`src/rtl/periph_axil2apb_pkg.sv`:
```
// Shared types and constants for the AXI4-Lite to APB manager bridge.
package periph_axil2apb_pkg;

  typedef enum logic [2:0] {
    StIdle,
    StSetup,
    StAccess,
    StWresp,
    StRresp
  } state_e;

  localparam logic [1:0] RESP_OKAY   = 2'b00;
  localparam logic [1:0] RESP_SLVERR = 2'b10;

endpackage

```
`src/rtl/periph_axil2apb_mgr.sv`:
```
// AXI4-Lite subordinate to APB manager bridge: one transfer in flight, round-robin
// read/write arbitration, APB error and access watchdog reported as SLVERR.
module periph_axil2apb_mgr
  import periph_axil2apb_pkg::*;
#(
  parameter int unsigned ADDR_WIDTH     = 32,
  parameter int unsigned DATA_WIDTH     = 32,
  parameter int unsigned TIMEOUT_CYCLES = 256
) (
  input  logic                    clk_i,
  input  logic                    rstn_i,
  input  logic                    awvalid_i,
  output logic                    awready_o,
  input  logic [ADDR_WIDTH-1:0]   awaddr_i,
  input  logic                    wvalid_i,
  output logic                    wready_o,
  input  logic [DATA_WIDTH-1:0]   wdata_i,
  input  logic [DATA_WIDTH/8-1:0] wstrb_i,
  output logic                    bvalid_o,
  input  logic                    bready_i,
  output logic [1:0]              bresp_o,
  input  logic                    arvalid_i,
  output logic                    arready_o,
  input  logic [ADDR_WIDTH-1:0]   araddr_i,
  output logic                    rvalid_o,
  input  logic                    rready_i,
  output logic [DATA_WIDTH-1:0]   rdata_o,
  output logic [1:0]              rresp_o,
  output logic                    psel_o,
  output logic                    penable_o,
  output logic                    pwrite_o,
  output logic [ADDR_WIDTH-1:0]   paddr_o,
  output logic [DATA_WIDTH-1:0]   pwdata_o,
  output logic [DATA_WIDTH/8-1:0] pstrb_o,
  input  logic [DATA_WIDTH-1:0]   prdata_i,
  input  logic                    pready_i,
  input  logic                    psuberr_i
);

  localparam int unsigned StrbW = DATA_WIDTH / 8;
  localparam int unsigned CntW  = (TIMEOUT_CYCLES > 0) ? $clog2(TIMEOUT_CYCLES + 1) : 1;
  localparam logic [CntW-1:0] CntLast = CntW'((TIMEOUT_CYCLES > 0) ? TIMEOUT_CYCLES - 1 : 0);

  state_e                state_q, state_d;
  logic                  prio_wr_q, prio_wr_d;
  logic [CntW-1:0]       cnt_q, cnt_d;
  logic [ADDR_WIDTH-1:0] paddr_q, paddr_d;
  logic [DATA_WIDTH-1:0] pwdata_q, pwdata_d;
  logic [StrbW-1:0]      pstrb_q, pstrb_d;
  logic                  pwrite_q, pwrite_d;
  logic [DATA_WIDTH-1:0] rdata_q, rdata_d;
  logic [1:0]            bresp_q, bresp_d;
  logic [1:0]            rresp_q, rresp_d;

  logic wr_elig, rd_elig, grant_wr, grant_rd, timeout_hit;

  assign wr_elig     = awvalid_i & wvalid_i;
  assign rd_elig     = arvalid_i;
  assign timeout_hit = (TIMEOUT_CYCLES != 0) && (cnt_q == CntLast);

  always_comb begin
    state_d   = state_q;
    prio_wr_d = prio_wr_q;
    cnt_d     = cnt_q;
    paddr_d   = paddr_q;
    pwdata_d  = pwdata_q;
    pstrb_d   = pstrb_q;
    pwrite_d  = pwrite_q;
    rdata_d   = rdata_q;
    bresp_d   = bresp_q;
    rresp_d   = rresp_q;
    grant_wr  = 1'b0;
    grant_rd  = 1'b0;

    unique case (state_q)
      StIdle: begin
        // Grants are gated by reset so every output reads 0 while it is held.
        if (rstn_i) begin
          if (wr_elig && (!rd_elig || prio_wr_q)) begin
            grant_wr = 1'b1;
          end else if (rd_elig) begin
            grant_rd = 1'b1;
          end
        end
        if (grant_wr || grant_rd) begin
          paddr_d   = grant_wr ? awaddr_i : araddr_i;
          pwrite_d  = grant_wr;
          pwdata_d  = grant_wr ? wdata_i : '0;
          pstrb_d   = grant_wr ? wstrb_i : '0;
          prio_wr_d = grant_rd;
          state_d   = StSetup;
        end
      end
      StSetup: begin
        cnt_d   = '0;
        state_d = StAccess;
      end
      StAccess: begin
        // A pready arriving on the timeout cycle still completes normally.
        if (pready_i || timeout_hit) begin
          if (pwrite_q) begin
            bresp_d = (pready_i && !psuberr_i) ? RESP_OKAY : RESP_SLVERR;
            state_d = StWresp;
          end else begin
            rresp_d = (pready_i && !psuberr_i) ? RESP_OKAY : RESP_SLVERR;
            rdata_d = pready_i ? prdata_i : '0;
            state_d = StRresp;
          end
        end else begin
          cnt_d = cnt_q + CntW'(1);
        end
      end
      StWresp: if (bready_i) state_d = StIdle;
      StRresp: if (rready_i) state_d = StIdle;
      default: state_d = StIdle;
    endcase
  end

  always_ff @(posedge clk_i) begin
    if (!rstn_i) begin
      state_q   <= StIdle;
      prio_wr_q <= 1'b0;
      cnt_q     <= '0;
      paddr_q   <= '0;
      pwdata_q  <= '0;
      pstrb_q   <= '0;
      pwrite_q  <= 1'b0;
      rdata_q   <= '0;
      bresp_q   <= '0;
      rresp_q   <= '0;
    end else begin
      state_q   <= state_d;
      prio_wr_q <= prio_wr_d;
      cnt_q     <= cnt_d;
      paddr_q   <= paddr_d;
      pwdata_q  <= pwdata_d;
      pstrb_q   <= pstrb_d;
      pwrite_q  <= pwrite_d;
      rdata_q   <= rdata_d;
      bresp_q   <= bresp_d;
      rresp_q   <= rresp_d;
    end
  end

  assign awready_o = grant_wr;
  assign wready_o  = grant_wr;
  assign arready_o = grant_rd;
  assign psel_o    = (state_q == StSetup) || (state_q == StAccess);
  assign penable_o = (state_q == StAccess);
  assign bvalid_o  = (state_q == StWresp);
  assign rvalid_o  = (state_q == StRresp);
  assign pwrite_o  = pwrite_q;
  assign paddr_o   = paddr_q;
  assign pwdata_o  = pwdata_q;
  assign pstrb_o   = pstrb_q;
  assign rdata_o   = rdata_q;
  assign bresp_o   = bresp_q;
  assign rresp_o   = rresp_q;

endmodule
```
`config.mk`:
```
export PLATFORM = ihp-sg13g2
export DESIGN_NAME = periph_axil2apb_mgr
export DESIGN_NICKNAME = d
export VERILOG_FILES = /design/src/rtl/periph_axil2apb_pkg.sv /design/src/rtl/periph_axil2apb_mgr.sv
export SDC_FILE = /design/constraint.sdc
export NUM_CORES = 1
export LEC_CHECK = 0
export ABC_AREA = 1
export ABC_CLOCK_PERIOD_IN_PS = 1300
export BUFFER_PORTS_ARGS = -buffer_cell sg13g2_buf_2
export CAP_MARGIN = 20
export CORE_ASPECT_RATIO = 0.9
export CORE_MARGIN = 20
export CORE_UTILIZATION = 45
export CTS_BUF_LIST = sg13g2_buf_8
export CTS_CLUSTER_SIZE = 6
export DETAILED_ROUTE_END_ITERATION = 8
export GPL_ROUTABILITY_DRIVEN = 0
export GPL_TIMING_DRIVEN = 0
export PLACE_DENSITY = 0.79
export REMOVE_ABC_BUFFERS = 1
export SETUP_SLACK_MARGIN = 0.1
export SLEW_MARGIN = 20
export SYNTH_ARGS = -nofsm -noshare
export SYNTH_HDL_FRONTEND = slang
export SYNTH_SLANG_ARGS = --single-unit
```
`constraint.sdc`:
```
create_clock -name clk_i -period 1.3 [get_ports clk_i]
set_input_delay 0.26 -clock clk_i [delete_from_list [all_inputs] [get_ports clk_i]]
set_output_delay 0.26 -clock clk_i [all_outputs]
set_load 0.01 [all_outputs]
```
* Word level (Yosys, flattened, before mapping)
Cells that the tools add are included.
** Word-level totals
- Bits of input ports :: 141
- Flip-flop bits (word level) :: 118
- Output and inout bits :: 112
- Logic and storage cells :: 60
** Operators by class
- Multiplexer cells :: 22
- Add/sub/neg operators :: 1
- Reduce and logical (&&, ||, !) cells :: 15
- Bitwise gates (word level) :: 2
- Equal/unequal tests :: 10
** Operator list (count)
- 32-bit 2-to-1 mux :: 3
- 9-bit one-hot mux with 2 select lines :: 1
- 3-bit 2-to-1 mux :: 5
- 3-bit one-hot mux with 5 select lines :: 1
- 9-bit by 1-bit adder with 9-bit output, second input constant :: 1
- 9-bit by 8-bit == test with 1-bit output, second input constant :: 1
- 1-bit 2-to-1 mux :: 9
- 9-bit 2-to-1 mux :: 1
- 3-bit by 2-bit == test with 1-bit output, second input constant :: 2
- 2-bit by 1-bit inequality test with 1-bit output, second input constant :: 3
- 3-bit AND reduction :: 2
- 1-bit logical OR :: 4
- 4-bit 2-to-1 mux :: 1
- 2-bit inequality test, second input constant :: 2
- 2-bit AND reduction :: 2
- 4-bit AND reduction :: 1
- 3-bit by 1-bit == test with 1-bit output, second input constant :: 1
- 3-bit == test, second input constant :: 1
- 3-bit zero test :: 1
- 1-bit logical AND :: 2
- 1-bit zero test :: 2
- 2-bit 2-to-1 mux :: 1
- 2-bit nonzero test :: 1
- 1-bit AND :: 1
- 1-bit NOT :: 1

* Longest topological paths before layout
Gate-level depths: netlist of the first run.
- Depth after elaboration :: 9
- Mapped depth :: 11
- Mapped depth without buffers :: 10

* Least setup slack after synthesis of the first run
OpenSTA, ideal clock, no wires.
- Path type :: reg-to-reg
- Start :: register cnt_q[2]
- End :: register cnt_q[2]
- Cell stages (with the launch flop) :: 12
- Buffers on the path :: 2
- Clock period less this slack :: 1.264 ns
- Setup time :: 0.120 ns
- Data required time :: 1.180 ns
- Arrival :: 1.143 ns
- Path slack :: 0.036 ns
- Cell sequence :: dfrbpq_1 > inv_8 > nor3_2 > nand3_1 > nor2b_2 > nand3_1 > nand3_1 > buf_8 > nand2_2 > buf_8 > nand2_1 > nor2b_1
** On the way
- Longest elaborated chain between the ends :: 4
- Elaborated cells on any way between the ends :: 7
- Those cells by class :: 1 x add/sub; 2 x eq/ne; 2 x mux; 2 x reduce/logical
** Ends and longest elaborated chain
- start: declaration :: RTL line periph_axil2apb_mgr.sv:46 : logic [CntW-1:0] cnt_q, cnt_d;
- start signal: assignment :: RTL line periph_axil2apb_mgr.sv:134 : cnt_q <= cnt_d;
- parallel branches: the longest is 4 deep, another holds 9-bit by 1-bit adder with 9-bit output
Several ways; the timed one is not identified. The select of a mux whose other input is x is not followed.
A chain may end at the register's enable or synchronous reset.

* Final worst setup path of the first run
- Start :: register cnt_q[0]
- End :: register bresp_q[1] (netlist: bresp_o[1])
** On the way
- Longest elaborated chain between the ends :: 3
** Ends and longest elaborated chain
- 9-bit by 8-bit == test with 1-bit output :: RTL line periph_axil2apb_mgr.sv:59 : assign timeout_hit = (TIMEOUT_CYCLES != 0) && (cnt_q == CntLast);
- 1-bit logical OR :: RTL line periph_axil2apb_mgr.sv:100 : if (pready_i || timeout_hit) begin
- 3-bit AND reduction (no source line)
- end signal: assignment :: RTL line periph_axil2apb_mgr.sv:140 : bresp_q <= bresp_d;
- end: declaration :: RTL line periph_axil2apb_mgr.sv:52 : logic [1:0] bresp_q, bresp_d;
Every way passes these cells.

==> run_results.csv, run 1 <==
group,metric,value,unit
global_route,antenna_found_initial,0,
yosys,synth_seq_cells,116,
critical_path,critPathLaunchType,"flip-flop",
clock_tree,hold_buffers,0,
yosys,yosys_warnings,1,
yosys,ys_seq_area_share,58.2,%
timing,fanout_violations,1,
status,violations,"max-fanout violations, negative setup slack",
min_path,hold_path_class,"in2reg",
clock_tree,cts_made_buffers,49,
yosys,syn_area,9760,um2
global_route,gr-total-overflow,0,
die,rows,36,
critical_path,cp.arrival,1.72,ns
final_layout,final_common_cell,"buf_2",
timing,rsz0062_at_grt,"yes",
timing,fmax,645,MHz
critical_path,worstRegToRegCells,14,
drt,wl_metal4,1930,um
drt,finalWirelength,33800,um
global_route,grtUsageTotal,11.6,%
critical_path,end_kind,"flip-flop",
placed_design,placed_area,12900,um2
pwr,p_per_area,827,nW/um2
final_layout,postLayoutCellArea,16800,um2
clock_tree,clock_path_buffers,3,
final_layout,final_core_util,79.8,%
critical_path,crit_start,"cnt_q[0]$_SDFFE_PN0P_",
yosys,netlist_instances,594,
timing,finalCritPeriodShare,119,%
clock_tree,cts_tree,"done",
clock_tree,htreeDepth,5,
drt,dr_wl_metal3,14100,um
drt,via_per_inst,5.53,
die,fp.dieW,195,um
yosys,postSynthAreaPerCell,16.4,um2
flow_run,drv_cap,0,
critical_path,crit_type,"reg2reg",
timing,hold_violations,0,
drt,dr.pass1.iters,5,
clock_tree,cts.sinks,116,
pwr,finalPower,13.9,mW
timing,fin_ws,-0.250,ns
timing,finalCriticalPeriod,1.55,ns
timing,tightestPinTransition,0.254,ns
drt,drtAntennaViolNets,0,
pwr,p_leak,449,nW
global_route,grt_max_degree,17,
critical_path,reg2reg_from,"cnt_q[0]$_SDFFE_PN0P_",
die,die_h,180,um
placed_design,io_buffer_count,250,
die,tap_cells,0,
drt,drc,0,
drt,wire_per_inst,30.0,um
drt,drtIter0Drc,422,
final_layout,area_delta_synth_final,72.5,%
clock_tree,clkTransAtPathRegs,0.03,ns
placed_design,dp.cells,982,
timing,slew_viol_final,0,
critical_path,cp.required,1.47,ns
pwr,peakVddDrop,13300,uV
yosys,ys_types,24,
clock_tree,insertion_delay,0.30,ns
die,dieArea,35100,um2
final_layout,n_antenna_cell,0,
timing,clock_skew,0.00781,ns
timing,fin_hold_ws,0.130,ns
die,initial_core_util,46.3,%
critical_path,r2r-end,"bresp_o[1]$_SDFFE_PN0P_",
global_route,grt_pass1_wl,45300,um
critical_path,critPathMaxFanout,2,
final_layout,nets,1256,
drt,drt-metal2-wl,17700,um
die,io_pins,253,
die,coreArea,21100,um2
final_layout,final_cells,1125,
critical_path,reg2reg_slack,-0.25,ns
final_layout,layout_common_cells,"buf_2, tiehi, dfrbpq_1",
placed_design,dp_hpwl,21200,um
timing,maxSlewHeadroom,89.9,%
timing,finalSetupViolCount,102,
status,outcome,"finished with violations",
critical_path,critical_path.endpoint,"bresp_o[1]$_SDFFE_PN0P_",
drt,top_layer_used,"Metal5",
final_layout,layout-drive-gt1-share,45.8,%
drt,via_count,6225,
clock_tree,cts.root.buffer_cell,"buf_8",
global_route,first_global_vias,5947,
==> routing by layer <==
| layer | up-vias | GRT usage, % |
|---|---|---|
| Metal2 | 2897 | 29.8 |
| Metal5 | - | 0 |
| Metal4 | 7 | 0.368 |
| Metal3 | 284 | 17.9 |
| Metal1 | 3037 | - |
==> power by group <==
part	switching (mW)	total [mW]	internal, mW
Clock	1.38	4.16	2.78
Sequential	0.251	5.86	5.61
Combinational	1.81	3.90	2.09
==> flip-flops by register name, indices dropped and copies added (netlist names) <==
signal	cells
bresp_o	1
cnt_q	9
paddr_o	32
prio_wr_q	1
pstrb_o	4
pwdata_o	32
pwrite_o	1
rdata_o	32
rresp_o	1
state_q	3
==> area by class of cell <==
type | count | area [um2]
clock buffers | 49 | 1160
clock inverters | 12 | 65.3
fillers | 760 | 4260
inverters | 24 | 174
multi-input cells | 405 | 4000
flip-flops and latches | 116 | 5700
tie cells | 118 | 856
repair buffers | 401 | 4880
==> logic make-up (layout without fill, tap and decap cells) <==
| logic type | after synthesis | after routing | share of synthesized area (%) |
|---|---|---|---|
| compound gates | 182 | 182 | 17.3 |
| buf+inv | 71 | 486 | 5.88 |
| flops | 116 | 116 | 58.2 |
| other cells | 2 | 118 | 0.149 |
| simple gates | 223 | 223 | 18.4 |
==> through the flow <==
stage               setup slack, ns  TNS (ns)
detailed placement            -1.54    -94.07
CTS                          -0.149     -2.46
global route                 -0.381    -22.88
floorplan                     -3.18   -210.46
finish                       -0.250    -13.55
global placement              -5.28   -375.87
==> synthesized netlist by cell type, drive strengths merged <==
cell    number  share of area, %
dfrbpq     116                58
tiehi        1             0.074
tielo        1             0.074
a22oi       23               2.6
nor4         1              0.11
inv         24               1.5
nand3       14               1.3
buf         47               4.4
nand3b       1              0.13
o21ai       39               3.6
nor3        19               2.0
and3         1              0.13
nor2        45               3.3
a21oi      120                11
nand2      103               7.7
nor2b       39               3.7
==> worst max-delay path, cell delays in order, from the launching register on <==
cell and delay, ns:
dfrbpq_2 0.19, nand2_2 0.07, nor3_2 0.12, nand3_1 0.15, nor2b_2 0.09, nand3_1 0.16
nand2_1 0.10, buf_1 0.08, buf_1 0.07, buf_1 0.07, buf_1 0.06, buf_1 0.06
buf_1 0.07, a21oi_2 0.06, nor3_2 0.07
==> worst min-delay path by stage <==
| stage | start | endpoint | slack (ns) | cells after the start |
|---|---|---|---|---|
| after floorplan | prio_wr_q$_SDFFE_PN0P_ | prio_wr_q$_SDFFE_PN0P_ | 0.28 | 2 |
| after global placement | bresp_o[1]$_SDFFE_PN0P_ | bresp_o[1]$_SDFFE_PN0P_ | 0.28 | 2 |
| after detailed placement | rdata_o[12]$_SDFFE_PN0P_ | rdata_o[12]$_SDFFE_PN0P_ | 0.29 | 2 |
| after CTS | wdata_i[6] | pwdata_o[6]$_SDFFE_PN0P_ | 0.11 | 3 |
| after global routing | wdata_i[6] | pwdata_o[6]$_SDFFE_PN0P_ | 0.10 | 3 |
| final | wdata_i[6] | pwdata_o[6]$_SDFFE_PN0P_ | 0.13 | 3 |
==> timing repair <==
item                                    CTS  global route
hold endpoints to repair                  0             0
endpoints found under the setup margin  120           119
pin swaps                                61            40
resized for setup                       260            55
setup buffers                            71            11
Note: power is estimated with default switching activity, not from simulation.
==> run 2: changes to the inputs <==
--- a/config.mk
+++ b/config.mk
@@ -9,15 +9,17 @@
 export ABC_CLOCK_PERIOD_IN_PS = 1300
 export BUFFER_PORTS_ARGS = -buffer_cell sg13g2_buf_2
 export CAP_MARGIN = 20
+export CELL_PAD_IN_SITES_DETAIL_PLACEMENT = 2
+export CELL_PAD_IN_SITES_GLOBAL_PLACEMENT = 2
 export CORE_ASPECT_RATIO = 0.9
 export CORE_MARGIN = 20
-export CORE_UTILIZATION = 45
+export CORE_UTILIZATION = 28
 export CTS_BUF_LIST = sg13g2_buf_8
 export CTS_CLUSTER_SIZE = 6
 export DETAILED_ROUTE_END_ITERATION = 8
 export GPL_ROUTABILITY_DRIVEN = 0
 export GPL_TIMING_DRIVEN = 0
-export PLACE_DENSITY = 0.79
+export PLACE_DENSITY_LB_ADDON = 0.1
 export REMOVE_ABC_BUFFERS = 1
 export SETUP_SLACK_MARGIN = 0.1
 export SLEW_MARGIN = 20
==> run_results.csv, run 2 (synthesis results as in run 1) <==
group,metric,value,unit
status,outcome,"finished with violations",
status,violations,"max-fanout violations, negative setup slack",
timing,finalSetupViolCount,96,
clock_tree,cts.root.buffer_cell,"buf_8",
clock_tree,htreeDepth,5,
die,fp.dieW,237,um
flow_run,drv_cap,0,
critical_path,end_kind,"flip-flop",
drt,via_count,5772,
final_layout,nets,1263,
die,rows,46,
timing,finalCritPeriodShare,110,%
global_route,grt_max_degree,17,
timing,hold_violations,0,
final_layout,n_antenna_cell,0,
timing,fin_ws,-0.135,ns
drt,finalWirelength,35400,um
final_layout,n_fill_cell,2215,
clock_tree,clock_path_buffers,3,
pwr,peakVddDrop,13600,uV
final_layout,area_delta_synth_final,73.8,%
drt,wire_per_inst,31.2,um
drt,drc,0,
final_layout,layout_common_cells,"buf_2, tiehi, dfrbpq_1",
clock_tree,insertion_delay,0.30,ns
final_layout,final_common_cell,"buf_2",
critical_path,cp.required,1.47,ns
die,io_pins,253,
clock_tree,hold_buffers,0,
timing,finalCriticalPeriod,1.44,ns
die,tap_cells,0,
critical_path,critPathLaunchType,"flip-flop",
pwr,p_per_area,825,nW/um2
placed_design,io_buffer_count,250,
pwr,p_leak,1180,nW
timing,fin_setup_tns,-6.63,ns
die,initial_core_util,28.6,%
clock_tree,cts.sinks,116,
clock_tree,cts_tree,"done",
global_route,grtUsageTotal,8.67,%
global_route,first_global_vias,6367,
placed_design,dp_hpwl,26300,um
timing,rsz0062_at_grt,"yes",
timing,slew_viol_final,0,
die,dieArea,51400,um2
global_route,gr-total-overflow,0,
critical_path,cp.arrival,1.61,ns
timing,fmax,697,MHz
timing,tightestPinTransition,0.279,ns
drt,via_per_inst,5.10,
clock_tree,cts_made_buffers,49,
drt,dr.pass1.iters,4,
drt,drtAntennaViolNets,0,
timing,clock_skew,0.00438,ns
final_layout,layout-drive-gt1-share,45.7,%
critical_path,reg2reg_slack,-0.14,ns
clock_tree,clkTransAtPathRegs,0.02,ns
critical_path,critPathMaxFanout,8,
min_path,hold_path_class,"in2reg",
timing,maxSlewHeadroom,88.9,%
final_layout,final_core_util,49.7,%
global_route,grt_pass1_wl,50000,um
drt,drtIter0Drc,148,
critical_path,crit_type,"reg2reg",
die,die_h,217,um
die,coreArea,34100,um2
timing,fanout_violations,1,
global_route,antenna_found_initial,0,
-- run 2: cell count changes in the layout (fill, tap and decap cells not counted), moves of 8 or more --
cell    change
buf_2      -15
nor2_2      +9
buf_8       +8
buf_1      +12
nor2_1      -9
-- run 2: worst max-delay path, cell delays in order (launching register included) --
cell      delay [ns]
dfrbpq_2        0.21
inv_8           0.03
nor3_2          0.12
nand3_1         0.14
nor2b_2         0.09
nand3_1         0.13
nand2_1         0.07
nand3_1         0.11
buf_2           0.12
buf_8           0.10
buf_16          0.08
nand2_2         0.04
a21oi_2         0.06
-- run 2: power breakdown --
group / switching, mW / internal, mW
Clock: 1.32 / 2.78
Combinational: 1.83 / 2.21
Sequential: 0.232 / 5.61
Total: 3.39 / 10.6
-- run 2: path summary, 6_finish.rpt --
check	from	depth (start not counted)	endpoint
worst max-delay path	cnt_q[2]$_SDFFE_PN0P_	12	rdata_o[2]$_SDFFE_PN0P_
worst min-delay path	wdata_i[15]	3	pwdata_o[15]$_SDFFE_PN0P_
worst max register to register	cnt_q[2]$_SDFFE_PN0P_	12	rdata_o[2]$_SDFFE_PN0P_
worst min register to register	rdata_o[23]$_SDFFE_PN0P_	2	rdata_o[23]$_SDFFE_PN0P_
-- run 2: metrics by stage --
step | cell area (um2) | cells | hold slack [ns] | total power, mW | worst slack (ns)
detailed placement | 13000 | 986 | 0.286 | 7.95 | -1.77
CTS | 16200 | 1104 | 0.118 | 13.4 | -0.0980
finish | 17000 | 1132 | 0.145 | 14.0 | -0.135
floorplan | 10200 | 663 | 0.280 | 6.82 | -3.18
global route | 17000 | 1132 | 0.110 | 14.6 | -0.246
global placement | 12400 | 913 | 0.282 | 7.73 | -5.50
-- run 2: layout make-up --
| cell class | count | area [um2] | area share (%) |
|---|---|---|---|
| flip-flops and latches | 116 | 5700 | 33.6 |
| repair buffers | 408 | 4960 | 29.2 |
| multi-input cells | 405 | 4050 | 23.9 |
| clock buffers | 49 | 1160 | 6.81 |
| tie cells | 118 | 856 | 5.05 |
| inverters | 24 | 180 | 1.06 |
| clock inverters | 12 | 65.3 | 0.385 |
-- run 2: per-layer routing --
metal,global-route usage [%],vias to the layer above,wire length [um]
Metal1,-,3047,-
Metal2,22.3,2677,20300
Metal3,13.2,45,14700
Metal4,0.0500,3,399
Metal5,0,-,48
-- run 2: what timing repair did --
| item | in CTS | in global routing |
|---|---|---|
| setup buffers | 58 | 28 |
| gates resized for setup | 254 | 69 |
| setup endpoints to repair | 121 | 120 |
| pin swaps | 56 | 48 |
==> run 3: changes to the inputs <==
--- a/config.mk
+++ b/config.mk
@@ -7,11 +7,10 @@
 export LEC_CHECK = 0
 export ABC_AREA = 1
 export ABC_CLOCK_PERIOD_IN_PS = 1300
-export BUFFER_PORTS_ARGS = -buffer_cell sg13g2_buf_2
+export BUFFER_PORTS_ARGS = -buffer_cell sg13g2_buf_4
 export CAP_MARGIN = 20
 export CELL_PAD_IN_SITES_DETAIL_PLACEMENT = 2
 export CELL_PAD_IN_SITES_GLOBAL_PLACEMENT = 2
-export CORE_ASPECT_RATIO = 0.9
 export CORE_MARGIN = 20
 export CORE_UTILIZATION = 28
 export CTS_BUF_LIST = sg13g2_buf_8
@@ -26,3 +25,4 @@
 export SYNTH_ARGS = -nofsm -noshare
 export SYNTH_HDL_FRONTEND = slang
 export SYNTH_SLANG_ARGS = --single-unit
+export TNS_END_PERCENT = 30
==> run_results.csv, run 3 (synthesis results as in run 1) <==
group,metric,value,unit
timing,fin_hold_ws,0.137,ns
timing,finalCritPeriodShare,117,%
final_layout,nets,1235,
final_layout,final_common_cell,"buf_4",
drt,drtAntennaViolNets,0,
critical_path,cp.arrival,1.70,ns
final_layout,postLayoutCellArea,17300,um2
die,initial_core_util,28.9,%
timing,finalSetupViolCount,53,
critical_path,path_depth,18,
critical_path,worstRegToRegCells,18,
status,outcome,"finished with violations",
placed_design,placed_area,14300,um2
critical_path,path_common_cell,"buf_1",
timing,fmax,656,MHz
die,die_h,227,um
final_layout,final_cells,1104,
timing,hold_violations,0,
timing,clock_skew,0.00712,ns
timing,rsz0062_at_grt,"yes",
critical_path,slowest_stage,"dfrbpq_2",
critical_path,cp.required,1.48,ns
timing,tightestPinTransition,0.218,ns
placed_design,dp.cells,988,
flow_run,drv_cap,0,
global_route,antenna_found_initial,0,
critical_path,max_stage_delay,0.19,ns
clock_tree,htreeDepth,5,
clock_tree,cts.sinks,116,
drt,drtIter0Drc,221,
drt,drc,0,
min_path,hold_path_class,"in2reg",
critical_path,critPathMaxFanout,3,
final_layout,area_delta_synth_final,76.8,%
critical_path,end_kind,"flip-flop",
die,dieArea,51400,um2
clock_tree,cts.root.buffer_cell,"buf_8",
clock_tree,clock_path_buffers,3,
drt,via_count,5614,
die,io_pins,253,
critical_path,crit_type,"reg2reg",
drt,dr.pass1.iters,4,
die,rows,48,
placed_design,dp_hpwl,27400,um
critical_path,critPathLaunchType,"flip-flop",
global_route,grt_max_degree,17,
die,coreArea,33800,um2
timing,finalCriticalPeriod,1.52,ns
final_layout,n_antenna_cell,0,
global_route,grt_pass1_wl,50700,um
global_route,grtUsageTotal,8.90,%
die,tap_cells,0,
timing,maxSlewHeadroom,91.3,%
placed_design,io_buffer_count,250,
critical_path,cp.buffers_inverters,16,
pwr,finalPower,13.5,mW
clock_tree,insertion_delay,0.31,ns
pwr,p_per_area,782,nW/um2
drt,finalWirelength,35100,um
status,violations,"max-fanout violations, negative setup slack",
drt,wire_per_inst,31.8,um
pwr,p_leak,1160,nW
clock_tree,cts_tree,"done",
global_route,gr-total-overflow,0,
critical_path,crit_family,"buffers and inverters",
global_route,first_global_vias,6321,
clock_tree,hold_buffers,0,
min_path,holdPathStages,3,
final_layout,n_fill_cell,2139,
final_layout,layout_common_cells,"buf_4, tiehi, dfrbpq_1",
clock_tree,cts_made_buffers,49,
clock_tree,clkTransAtPathRegs,0.02,ns
final_layout,layout-drive-gt1-share,38.7,%
timing,slew_viol_final,0,
timing,fanout_violations,1,
critical_path,worstPathCellList,"buf_1 > buf_1 > buf_1 > buf_1 > buf_1 > buf_1 > buf_1 > buf_1 > buf_1 > buf_1 > buf_1 > buf_1 > buf_1 > buf_1 > buf_1 > buf_1 > nor2_1 > nor2_1",
pwr,peakVddDrop,18300,uV
die,fp.dieW,227,um
drt,via_per_inst,5.09,
timing,fin_ws,-0.224,ns
## run 3: power by group
group / switching, mW / total (mW) / internal (mW)
registers: 0.245 / 5.86 / 5.61
clock network: 1.33 / 4.11 / 2.78
logic: 1.62 / 3.53 / 1.91
## run 3: worst paths after layout
kind	start	end	slack, ns
setup / recovery	cnt_q[1]$_SDFFE_PN0P_	cnt_q[1]$_SDFFE_PN0P_	-0.22
hold / removal	wdata_i[10]	pwdata_o[10]$_SDFFE_PN0P_	0.14
setup reg to reg	cnt_q[1]$_SDFFE_PN0P_	cnt_q[1]$_SDFFE_PN0P_	-0.22
hold reg to reg	bresp_o[1]$_SDFFE_PN0P_	bresp_o[1]$_SDFFE_PN0P_	0.29
## run 3: metrics by stage
| step | setup TNS, ns | setup slack, ns | utilization, % |
|---|---|---|---|
| 2_1_floorplan | -210.46 | -3.18 | - |
| 3_3_place_gp | -380.88 | -5.33 | 40.8 |
| 3_5_place_dp | -88.64 | -1.42 | 42.5 |
| 4_1_cts | -3.99 | -0.166 | 48.8 |
| 5_1_grt | -10.12 | -0.384 | 51.1 |
| 6_report | -3.79 | -0.224 | 51.1 |
## run 3: area by class of cell
type / count / area, um2 / share of cell area [%]
inverter: 24 / 174 / 1.01
multi-input combinational: 405 / 3720 / 21.5
clock buffer: 49 / 1160 / 6.70
clock inverter: 12 / 65.3 / 0.379
tie: 118 / 856 / 4.96
sequential: 116 / 5700 / 33.0
timing repair buffer: 380 / 5590 / 32.4
## run 3: worst register-to-register path, stage by stage, from the launching register on
cell and delay, ns:
dfrbpq_2 0.19, buf_1 0.07, buf_1 0.07, buf_1 0.08
buf_1 0.07, buf_1 0.07, buf_1 0.08, buf_1 0.08
buf_1 0.07, buf_1 0.07, buf_1 0.08, buf_1 0.08
buf_1 0.07, buf_1 0.06, buf_1 0.06, buf_1 0.06
buf_1 0.07, nor2_1 0.04, nor2_1 0.05
## run 3: routing by layer
| metal | track usage (%) | share of wire (%) | routed length, um |
|---|---|---|---|
| Metal2 | 22.8 | 57 | 19900 |
| Metal3 | 13.8 | 43 | 15000 |
| Metal4 | 0 | 0.55 | 193 |
| Metal5 | 0 | 0 | 0 |
## run 3: repair_timing
item,in CTS,in global routing
pin swaps,16,34
gates resized for setup,131,84
setup endpoints to repair,119,120
setup buffers,26,30
